**config.mk**
```make
export PLATFORM = ihp-sg13g2
export DESIGN_NAME = mem_master_flat
export DESIGN_NICKNAME = d
export VERILOG_FILES = /design/src/rtl/mem_master_pkg.sv /design/src/rtl/mem_master_if.sv /design/src/rtl/mem_master.sv /design/src/flat_wrapper.sv
export SDC_FILE = /design/constraint.sdc
export NUM_CORES = 1
export LEC_CHECK = 0
export BUFFER_PORTS_ARGS = -buffer_cell sg13g2_buf_2
export CAP_MARGIN = 40
export CORE_MARGIN = 20
export CORE_UTILIZATION = 56
export CTS_CLUSTER_SIZE = 4
export DETAILED_ROUTE_END_ITERATION = 8
export PLACE_DENSITY = 0.89
export SLEW_MARGIN = 20
export SYNTH_ARGS = -nofsm -noshare
export SYNTH_HDL_FRONTEND = slang
export SYNTH_SLANG_ARGS = --single-unit
```
**constraint.sdc**
```tcl
create_clock -name i_clk -period 1.6 [get_ports i_clk]
set_input_delay 0.4 -clock i_clk [delete_from_list [all_inputs] [get_ports i_clk]]
set_output_delay 0.4 -clock i_clk [all_outputs]
set_load 0.03 [all_outputs]
```
**src/rtl/mem_master_pkg.sv**
```systemverilog
// Shared types for the mem_master memory initiator: command opcodes and FSM states.
package mem_master_pkg;

  localparam int DATA_BITS = 8;
  localparam int MEMADDRS  = 256;

  typedef enum logic [1:0] {
    OP_READ  = 2'd0,
    OP_WRITE = 2'd1,
    OP_FILL  = 2'd2,
    OP_COPY  = 2'd3
  } op_e;

  typedef enum logic [2:0] {
    IDLE    = 3'd0,
    RD      = 3'd1,
    RSP     = 3'd2,
    WSETUP  = 3'd3,
    WSTROBE = 3'd4,
    WHOLD   = 3'd5,
    CRD     = 3'd6
  } state_e;

endpackage

```
**src/rtl/mem_master_if.sv**
```systemverilog
// Command/response port (CPU side) and memory bus port (memory side) for mem_master.
// Handshakes: a transfer happens on a rising edge where valid && ready; the producer
// holds valid and its payload stable until then, and ready may depend on state only.
interface mem_cmd_if #(parameter int BITS = mem_master_pkg::DATA_BITS);
  import mem_master_pkg::*;
  logic            cmd_valid;
  logic            cmd_ready;
  op_e             cmd_op;
  logic [BITS-1:0] cmd_addr;
  logic [BITS-1:0] cmd_aux;
  logic [BITS-1:0] cmd_len;
  logic            rsp_valid;
  logic            rsp_ready;
  logic [BITS-1:0] rsp_data;
  logic            done;
  logic            busy;

  modport master (
    output cmd_valid, cmd_op, cmd_addr, cmd_aux, cmd_len, rsp_ready,
    input  cmd_ready, rsp_valid, rsp_data, done, busy
  );
  modport slave (
    input  cmd_valid, cmd_op, cmd_addr, cmd_aux, cmd_len, rsp_ready,
    output cmd_ready, rsp_valid, rsp_data, done, busy
  );
endinterface

interface mem_bus_if #(parameter int BITS = mem_master_pkg::DATA_BITS);
  logic            rw;
  logic [BITS-1:0] addr;
  logic [BITS-1:0] wdata;
  logic [BITS-1:0] rdata;

  modport master (output rw, addr, wdata, input rdata);
  modport slave  (input rw, addr, wdata, output rdata);
endinterface

```
**src/rtl/mem_master.sv**
```systemverilog
// Bus initiator for an async-write / combinational-read memory: READ, WRITE, FILL, COPY.
// One FSM drives a shared SETUP/STROBE/HOLD write sequence for WRITE, FILL and COPY.
module mem_master
  import mem_master_pkg::*;
#(
  parameter int BITS = DATA_BITS
) (
  input  logic   i_clk,
  input  logic   i_rst_n,
  mem_cmd_if.slave  cmd,
  mem_bus_if.master mem,
  output state_e dbg_state
);

  state_e          state_q, state_d;
  op_e             op_q;
  logic            done_q, done_d;
  logic [BITS-1:0] addr_q, wdata_q, rsp_data_q;
  logic [BITS-1:0] src_q, dst_q, count_q;

  always_ff @(posedge i_clk or negedge i_rst_n) begin
    if (!i_rst_n) state_q <= IDLE;
    else          state_q <= state_d;
  end

  always_comb begin
    state_d = state_q;
    done_d  = 1'b0;
    case (state_q)
      IDLE: begin
        if (cmd.cmd_valid) begin
          case (cmd.cmd_op)
            OP_READ:  state_d = RD;
            OP_WRITE: state_d = WSETUP;
            OP_FILL: begin
              if (cmd.cmd_len == '0) done_d  = 1'b1;
              else                   state_d = WSETUP;
            end
            default: begin
              if (cmd.cmd_len == '0) done_d  = 1'b1;
              else                   state_d = CRD;
            end
          endcase
        end
      end
      RD:      state_d = RSP;
      RSP: begin
        if (cmd.rsp_ready) begin
          state_d = IDLE;
          done_d  = 1'b1;
        end
      end
      WSETUP:  state_d = WSTROBE;
      WSTROBE: state_d = WHOLD;
      WHOLD: begin
        // count_q is meaningless for WRITE, so test the opcode first
        if (op_q == OP_WRITE || count_q == BITS'(1)) begin
          state_d = IDLE;
          done_d  = 1'b1;
        end else if (op_q == OP_COPY) begin
          state_d = CRD;
        end else begin
          state_d = WSETUP;
        end
      end
      CRD:     state_d = WSETUP;
      default: state_d = IDLE;
    endcase
  end

  always_ff @(posedge i_clk or negedge i_rst_n) begin
    if (!i_rst_n) begin
      op_q       <= OP_READ;
      done_q     <= 1'b0;
      addr_q     <= '0;
      wdata_q    <= '0;
      rsp_data_q <= '0;
      src_q      <= '0;
      dst_q      <= '0;
      count_q    <= '0;
    end else begin
      done_q <= done_d;
      case (state_q)
        IDLE: begin
          if (cmd.cmd_valid) begin
            op_q    <= cmd.cmd_op;
            addr_q  <= cmd.cmd_addr;
            wdata_q <= cmd.cmd_aux;
            count_q <= cmd.cmd_len;
            src_q   <= cmd.cmd_addr;
            dst_q   <= cmd.cmd_aux;
          end
        end
        RD:  rsp_data_q <= mem.rdata;
        CRD: begin
          wdata_q <= mem.rdata;
          addr_q  <= dst_q;
        end
        WHOLD: begin
          // Address only moves after HOLD, keeping it stable around the strobe
          count_q <= count_q - 1'b1;
          if (op_q == OP_FILL) begin
            addr_q <= addr_q + 1'b1;
          end else if (op_q == OP_COPY) begin
            src_q  <= src_q + 1'b1;
            dst_q  <= dst_q + 1'b1;
            addr_q <= src_q + 1'b1;
          end
        end
        default: ;
      endcase
    end
  end

  // Strobe is state-decoded so an asynchronous reset drops it immediately
  assign mem.rw        = (state_q == WSTROBE);
  assign mem.addr      = addr_q;
  assign mem.wdata     = wdata_q;
  assign cmd.cmd_ready = (state_q == IDLE);
  assign cmd.busy      = (state_q != IDLE);
  assign cmd.rsp_valid = (state_q == RSP);
  assign cmd.rsp_data  = rsp_data_q;
  assign cmd.done      = done_q;
  assign dbg_state     = state_q;

endmodule

```
**src/flat_wrapper.sv**
```systemverilog
// flat-port wrapper written by rule: the top's interface ports become plain ports
module mem_master_flat import mem_master_pkg::*;
#(
  parameter int BITS = DATA_BITS
)
  (i_clk, i_rst_n, dbg_state, cmd_cmd_valid, cmd_cmd_op, cmd_cmd_addr, cmd_cmd_aux, cmd_cmd_len, cmd_rsp_ready, cmd_cmd_ready, cmd_rsp_valid, cmd_rsp_data, cmd_done, cmd_busy, mem_rw, mem_addr, mem_wdata, mem_rdata);
  mem_cmd_if #(.BITS(BITS)) cmd_i ();
  mem_bus_if #(.BITS(BITS)) mem_i ();
  input  logic i_clk;
  input  logic i_rst_n;
  output state_e dbg_state;
  input wire logic [$bits(cmd_i.cmd_valid)-1:0] cmd_cmd_valid;
  input wire logic [$bits(cmd_i.cmd_op)-1:0] cmd_cmd_op;
  input wire logic [$bits(cmd_i.cmd_addr)-1:0] cmd_cmd_addr;
  input wire logic [$bits(cmd_i.cmd_aux)-1:0] cmd_cmd_aux;
  input wire logic [$bits(cmd_i.cmd_len)-1:0] cmd_cmd_len;
  input wire logic [$bits(cmd_i.rsp_ready)-1:0] cmd_rsp_ready;
  output wire logic [$bits(cmd_i.cmd_ready)-1:0] cmd_cmd_ready;
  output wire logic [$bits(cmd_i.rsp_valid)-1:0] cmd_rsp_valid;
  output wire logic [$bits(cmd_i.rsp_data)-1:0] cmd_rsp_data;
  output wire logic [$bits(cmd_i.done)-1:0] cmd_done;
  output wire logic [$bits(cmd_i.busy)-1:0] cmd_busy;
  output wire logic [$bits(mem_i.rw)-1:0] mem_rw;
  output wire logic [$bits(mem_i.addr)-1:0] mem_addr;
  output wire logic [$bits(mem_i.wdata)-1:0] mem_wdata;
  input wire logic [$bits(mem_i.rdata)-1:0] mem_rdata;
  assign cmd_i.cmd_valid = cmd_cmd_valid;
  assign cmd_i.cmd_op = cmd_cmd_op;
  assign cmd_i.cmd_addr = cmd_cmd_addr;
  assign cmd_i.cmd_aux = cmd_cmd_aux;
  assign cmd_i.cmd_len = cmd_cmd_len;
  assign cmd_i.rsp_ready = cmd_rsp_ready;
  assign cmd_cmd_ready = cmd_i.cmd_ready;
  assign cmd_rsp_valid = cmd_i.rsp_valid;
  assign cmd_rsp_data = cmd_i.rsp_data;
  assign cmd_done = cmd_i.done;
  assign cmd_busy = cmd_i.busy;
  assign mem_rw = mem_i.rw;
  assign mem_addr = mem_i.addr;
  assign mem_wdata = mem_i.wdata;
  assign mem_i.rdata = mem_rdata;
  mem_master #(.BITS(BITS)) u_core (.i_clk(i_clk), .i_rst_n(i_rst_n), .cmd(cmd_i), .mem(mem_i), .dbg_state(dbg_state));
endmodule
```
After elaboration in Yosys (flattened, before gate mapping)

Cells that the tools add are included.

Output and inout bits: 32
Bits of input ports: 38
Register bits: 54
Logic and storage cells: 74

Muxes and demuxes: 27
Equality and inequality tests: 19
$add $sub $neg: 4
Reductions and logical operators: 15

Operators by type and width:

| kind                  | number |
|---|---|
| $mux W8               | 8 |
| $pmux W8 S2           | 4 |
| $add A8 B1 Y8 const B | 3 |
| $pmux W8 S3           | 1 |
| $pmux W3 S7           | 1 |
| $mux W3               | 6 |
| $eq A3 B3 Y1 const B  | 3 |
| $pmux W3 S3           | 1 |
| $eq A8 B1 Y1 const B  | 1 |
| $logic_not A8 Y1      | 1 |
| $reduce_and A4 Y1     | 2 |
| $sub A8 B1 Y8 const B | 1 |
| $eq A2 B2 Y1 const B  | 3 |
| $eq A3 B2 Y1 const B  | 2 |
| $ne A2 B2 Y1 const B  | 3 |
| $reduce_and A2 Y1     | 3 |
| $reduce_bool A3 Y1    | 2 |
| $mux W1               | 5 |
| $eq A2 B1 Y1 const B  | 2 |
| $ne A4 B4 Y1 const B  | 1 |
| $reduce_bool A2 Y1    | 2 |
| $eq A3 B1 Y1 const B  | 1 |
| $logic_not A3 Y1      | 1 |
| $ne A3 B1 Y1 const B  | 1 |
| 7 further kinds       | 7 |

Longest topological paths before layout

Gate-level depths: netlist of the first run.

Depth in word-level cells: 5
Gate-level depth with buffers: 8
Gate-level depth less buffers: 6

Least setup slack after synthesis of the first run

No wires, ideal clock.

Path type: register -> output
Start point: register u_core.state_q[1] (netlist: u_core.dbg_state[1])
End point: output cmd_rsp_valid
Buffers on the path: 1
Arrival time: 952 ps
Slack: 248 ps
Cell stages (with the launch flop): 4
Data required time: 1200 ps
Cells stage by stage: dfrbpq_1 buf_2 inv_1 nor3_1

Longest elaborated chain between the ends: 1

Ends and longest elaborated chain:

| element                | line               | source |
|---|---|---|
| from (decl)            | mem_master.sv:15   | `state_e state_q, state_d;` |
| from (signal assigned) | mem_master.sv:23   | `else state_q <= state_d;` |
| $eq A3 B2 Y1           | mem_master.sv:121  | `assign cmd.rsp_valid = (state_q == RSP);` |
| to (decl)              | flat_wrapper.sv:19 | `output wire logic [$bits(cmd_i.rsp_valid)-1:0] cmd_rsp_valid;` |

No other way between the ends.

Worst setup path after layout of the first run

Start point: register u_core.state_q[1] (netlist: u_core.dbg_state[1])
End point: register u_core.count_q[6]

Longest elaborated chain between the ends: 3
Elaborated cells on any way between the ends: 6
Classes of those cells: eq/ne (2); mux (1); reduce/logical (3)

Ends and longest elaborated chain:

| element                                                             | line              | source |
|---|---|---|
| $eq A3 B3 Y1 / $logic_not A3 Y1 (equally long branches)             | mem_master.sv:83  | `case (state_q)` |
| $reduce_bool A2 Y1 (no line) / $ne A2 B2 Y1 (equally long branches) | --                |  |
| $reduce_and A2 Y1 (no line)                                         | --                |  |
| to (signal assigned)                                                | mem_master.sv:89  | `count_q <= cmd.cmd_len;` |
| to (signal assigned)                                                | mem_master.sv:101 | `count_q <= count_q - 1'b1;` |
| to (decl)                                                           | mem_master.sv:19  | `logic [BITS-1:0] src_q, dst_q, count_q;` |

Parallel ways exist; a longest one is shown, timed or not.
A chain may end at the register's enable or synchronous reset.

==> metrics.txt, run 1 <==
initial detailed-routing violation count 228; sw frac 0.3467; Clock Power Share 0.083; Via density around 6.7; Synth top area share 0.4455; antenna cell count 0; WHS between 0.3 and 0.4 ns; Worst-Skew Late Latency around 0.23 ns; post-route ant nets 0; Port Buffers a little under 70; register area share after synthesis 0.4455; Hold Fails Final Rpt 0; Reg clk slew, reported paths roughly 0.050 ns; YS warnings 1; Sum Neg Setup Slack 0 ns; core area a little over 0.01 mm^2; Final Setup Violations 0; max-fanout violation count 0; Unique masters post-synth 35; Setup Skew 0.007176 ns; Slew HR 0.8168; Synth area leader dfrbpq_1; VDD IR-drop max 6.993 mV; total of max-cap violations 0; grt ovf 0; most common flop cell mapped by yosys dfrbpq_1; critical path class flip-flop to flip-flop; WL final between 10000 and 15000 um; initial cell density of the core 0.5882; worst slew pin tran approximately 0.46 ns; DIE HEIGHT around 140 um; clock buffer depth 2; die area just over 0.02 mm^2; RSZ-0062 raised after global routing false; H-tree Lvls 3; first-pass GRT wire length 20160 um; Sw Pwr about 2.1 mW; fin crit share 0.9156; Tapcell Cnt 0; Post-CTS Hold Fix Bufs 0; combinational power share 0.398; top cells by count, synth dfrbpq_1 (54), o21ai_1 (43), a21oi_1 (31); post-synthesis net count between 400 and 500; initial antenna violation count 0; routability-driven placement congestion ratio about 0.56; Final #Nets approximately 500; Worst EP required 1.70 ns; Crit. End Element flip-flop; Root Buffer buf_4; count leader, synth dfrbpq_1; Row Count 26; power per cell area between 800 and 900 mW/mm^2; Area Growth Syn to Fin 12.71%; fraction of layout cells with a size suffix above 1 0.1906; syn avg cell area ~16 um^2; max-slew violation count 0; Hold WC Path Type flip-flop to flip-flop; Post-CTS Setup Inserts 0; FMAX 682.6 MHz; Seq pwr share 0.519; post-cts sizing count 0; DPL Wire Length a little over 10000 um; die width about 140 um; CTS Sinks 54; arrival time at the worst endpoint ~1.6 ns; crit-path max FO 8; Tot GR Track Use 0.08709; Vias about 3100; Tmin final between 1 and 1.5 ns; count of mapped cells out of synthesis 372; drt pass-1 iters 5; CTS tree done; Synth Cell Area 0.005939 mm^2; largest net degree at the start of global routing 9; CTS buffer count 9; routed len/inst around 27 um; leak pwr 253.2 nW; register bit total from synthesis 54; internal power ~3.9 mW; Residual DRC 0; Area contributors post-synth dfrbpq_1 (45%), mux2_1 (7.6%), o21ai_1 (6.6%), a21oi_1 (4.7%), nor2_1 (3.7%); Ports 70; status complete, no violations; Fill cells 494; crit path launch type flip-flop; vias in the first global route 3159
## routing by layer
| layer | GRT usage | routed length [um] |
|---|---|---|
| Metal2 | 0.2176 | 6247 |
| Metal3 | 0.1398 | 5783 |
| Metal4 | 0 | 716 |
| Metal5 | 0 | 4 |
## path summary, 6_finish.rpt
path	from	endpoint	slack, ns	depth (start not counted)
max in group asynchronous	i_rst_n	u_core.dst_q[4]	0.77	3
setup reg to reg	u_core.dbg_state[1]	u_core.count_q[6]	0.14	6
min in group asynchronous	i_rst_n	u_core.mem.wdata[5]	0.42	1
hold / removal	u_core.count_q[2]	u_core.count_q[2]	0.31	2
hold reg to reg	u_core.count_q[2]	u_core.count_q[2]	0.31	2
setup / recovery	u_core.dbg_state[1]	u_core.count_q[6]	0.14	6
## worst max-delay path, cell delays in order (launching register included)
cell      delay, ns
dfrbpq_1       0.24
buf_1          0.15
nand3b_1       0.33
nor4_1         0.26
nor2b_1        0.21
a21oi_1        0.08
o21ai_1        0.06
## placed cells by master (no fill, tap or decap)
cell type  count
a21o_1         5
a21oi_1       31
a221oi_1      10
a22oi_1       19
and2_1         7
and3_1         3
and4_1         3
buf_1         34
buf_2         72
buf_4          9
dfrbpq_1      54
inv_1         20
inv_4          1
mux2_1        25
nand2_1       29
nand2_2        2
nand2b_1       6
nand3_1       15
nand3b_1       3
nand4_1        3
nor2_1        30
nor2_2         1
nor2b_1        3
nor2b_2        1
nor3_1         6
nor3_2         2
nor4_1         4
o21ai_1       43
or2_1         10
or3_1          2
or3_2          1
or4_1          2
xnor2_1        9
xor2_1         2
## cells by family after synthesis
| family | synth area share |
|---|---|
| muxes | 0.07639 |
| DFF | 0.4455 |
| buffers and inverters | 0.06661 |
| and+or+nand+nor | 0.2017 |
| xor gates and xnor gates | 0.02689 |
| AOI/OAI and AO/OA | 0.1829 |
## registers in the layout (all words and copies together), names as in the netlist
register / flops
u_core.dst_q: 8
u_core.mem.wdata: 8
u_core.cmd.rsp_data: 8
u_core.src_q: 8
u_core.count_q: 8
u_core.op_q: 2
u_core.dbg_state: 3
u_core.cmd.done: 1
u_core.mem.addr: 8
## stage by stage
step           cell area [um^2]  setup slack, ns  utilization  power (mW)  cells
3_5_place_dp               6552           0.2055       0.6490       5.517    456
6_report                   6693           0.1351       0.6630       6.019    467
2_1_floorplan              5939           0.2478            -       4.843    372
4_1_cts                    6693           0.1561       0.6630       6.015    467
5_1_grt                    6693         0.003054       0.6630       6.331    467
3_3_place_gp               6552           0.3146       0.6490       5.390    456
## layout make-up
class	instances	area [um^2]	area share
multi-input combinational	277	2898	0.4329
sequential	54	2645	0.3952
timing repair buffer	106	899.9	0.1345
clock buffer	9	130.6	0.01952
inverter	19	108.9	0.01626
clock inverter	2	10.89	0.001626
## power groups by stage
stage	registers, mW	clock network [mW]	logic, mW
after floorplan	3.33	0	1.51
after global placement	3.12	0	2.27
after detailed placement	3.14	0	2.38
after CTS	3.12	0.508	2.38
after global routing	3.19	0.556	2.59
final	3.13	0.498	2.40
Power figures use the tool's default switching activity.
==> inputs of run 2 (changes only) <==
==> constraint.sdc (replaced) <==
create_clock -name i_clk -period 1.73 [get_ports i_clk]
set_input_delay 0.4325 -clock i_clk [delete_from_list [all_inputs] [get_ports i_clk]]
set_output_delay 0.4325 -clock i_clk [all_outputs]
set_load 0.03 [all_outputs]
==> metrics.txt, run 2 (synthesis results as in run 1) <==
status complete, no violations; leak pwr 248.7 nW (-1.7%); CP delay by family, top buffers and inverters; Residual DRC 0 (unchanged); die area 0.02044 mm^2 (unchanged); Ports 70 (unchanged); Port Buffers 69 (unchanged); drt pass-1 iters 4 (-1); CP Buf/Inv Count 3 (+2); post-route ant nets 0 (unchanged); Vias 3078 (-1.3%); clock buffer depth 2 (unchanged); largest net degree at the start of global routing 9 (unchanged); core area 0.01010 mm^2 (unchanged); Hold WC Path Type flip-flop to flip-flop; FMAX ~630 MHz; initial antenna violation count 0 (unchanged); crit-path cells buf_1 > inv_1 > nor3_1 > buf_2; Worst Hold End u_core.count_q[2]; Root Buffer buf_4; power per cell area 830.0 mW/mm^2 (-7.7%); initial cell density of the core 0.5882 (unchanged); initial detailed-routing violation count 278 (+22%); Setup Skew 0.003471 ns (-0.003705 ns); R2R depth 7 (+1); Via density 6.577 (-1.5%); critical path class flip-flop to output port; Post-CTS Hold Fix Bufs 0 (unchanged); fraction of layout cells with a size suffix above 1 0.1902 (-0.0004072); area of the multi-input gates 0.002898 mm^2 (unchanged); grt ovf 0 (unchanged); RSZ-0062 raised after global routing false; design area 0.006715 mm^2 (+0.33%); first-pass GRT wire length 20250 um (+0.46%); routed len/inst 27.65 um (+1.3%); Reg area 0.002645 mm^2 (unchanged); CTS tree done; antenna cell count 0 (unchanged); max-slew violation count 0 (unchanged); post-cts sizing count 0 (unchanged); Sum Neg Setup Slack 0 ns (unchanged); worst hold path cell count 2 (unchanged); Final Setup Violations 0 (unchanged); Worst Hold Launch u_core.count_q[2]; Row Count 26 (unchanged); die width 143.0 um (unchanged); Crit. End Element output port; Reg clk slew, reported paths 0.05 ns (about the same); vias in the first global route 3178 (+0.60%); Crit path largest cell delay 0.27 ns (-0.06 ns); max-fanout violation count 0 (unchanged); fin crit share 0.9157; Final #Nets 506 (+0.20%); Worst setup startpoint u_core.dbg_state[1]; Placed Area 0.006574 mm^2 (+0.33%); Slew HR 0.8227 (+0.005834); WL final 12940 um (+1.5%); Tot GR Track Use 0.08885 (+0.001758); Area Growth Syn to Fin 13.08%; R2R setup slack 0.31 ns (+0.17 ns); commonest non-fill, non-tap cell in the layout buf_2; Worst EP required 1.30 ns (-0.40 ns); CTS Sinks 54 (unchanged); Hold Fails Final Rpt 0 (unchanged); Tapcell Cnt 0 (unchanged); total of max-cap violations 0 (unchanged); most frequent cells in the layout buf_2 (71), dfrbpq_1 (54), o21ai_1 (43); routability-driven placement congestion ratio 0.5506 (-1.6%); crit path launch type flip-flop; Post-CTS Setup Inserts 0 (unchanged); Worst-Skew Late Latency 0.23 ns (about the same); Tmin final roughly 1.6 ns; arrival time at the worst endpoint 1.15 ns (-0.41 ns); worst r2r dst u_core.dst_q[2]; H-tree Lvls 3 (unchanged); crit-path max FO 8 (unchanged); DIE HEIGHT 143.0 um (unchanged); Fill cells 500 (+1.2%); DPL Wire Length 10400 um (+0.22%); CTS buffer count 9 (unchanged); worst slew pin tran 0.4447 ns (-0.01463 ns); launch point of the worst reg-to-reg path u_core.dbg_state[1]; VDD IR-drop max 11.90 mV (+70%); critical path's slowest cell dfrbpq_1
[run 2: cell types whose count changed in the layout (fill, tap and decap cells not counted)]
cell | previous run | this run
buf_1 | 34 | 35
buf_2 | 72 | 71
buf_8 | 0 | 1
[run 2: layout make-up]
| class | instances | share of cell area |
|---|---|---|
| Multi-Input combinational cell | 277 | 0.4315 |
| Sequential cell | 54 | 0.3939 |
| Timing Repair Buffer | 107 | 0.1373 |
| Clock buffer | 9 | 0.01945 |
| Inverter | 19 | 0.01621 |
| Clock inverter | 2 | 0.001621 |
[run 2: how the worst max path moves through the flow]
stage	end	slack (ns)	depth (start not counted)
3_3_place_gp	u_core.dst_q[1]	0.39	6
6_report	cmd_rsp_valid	0.15	4
4_1_cts	cmd_rsp_valid	0.15	4
3_5_place_dp	u_core.dst_q[1]	0.34	6
5_1_grt	cmd_rsp_valid	0.03	4
2_1_floorplan	cmd_rsp_valid	0.35	3
[run 2: power breakdown]
| group | switching [mW] | internal, mW |
|---|---|---|
| logic | 1.30 | 0.932 |
| registers | 0.377 | 2.52 |
| clock network | 0.252 | 0.195 |
| total | 1.93 | 3.64 |
[run 2: through the flow]
step / power, mW / cells / hold WS, ns / worst slack, ns / util
3_3_place_gp: 5.008 / 457 / 0.2892 / 0.3948 / 0.6512
2_1_floorplan: 4.479 / 372 / 0.2715 / 0.3453 / -
3_5_place_dp: 5.127 / 457 / 0.2978 / 0.3357 / 0.6512
6_report: 5.574 / 468 / 0.3181 / 0.1459 / 0.6652
4_1_cts: 5.582 / 468 / 0.3168 / 0.1532 / 0.6652
5_1_grt: 5.876 / 468 / 0.3301 / 0.02887 / 0.6652
[run 2: worst reg2reg max path, stage delays in order, from the launching register on]
cell	delay (ns)
dfrbpq_1	0.25
buf_1	0.16
nor2b_2	0.08
nand4_1	0.29
nand2_2	0.16
buf_1	0.19
buf_1	0.13
a21oi_1	0.06
[run 2: routing by layer]
layer   global-route usage  routed length [um]  up-vias
Metal1                   -                   -     1557
Metal4            0.007409                 863        0
Metal5                   0                   0        -
Metal3              0.1367                5712      121
Metal2              0.2225                6365     1400
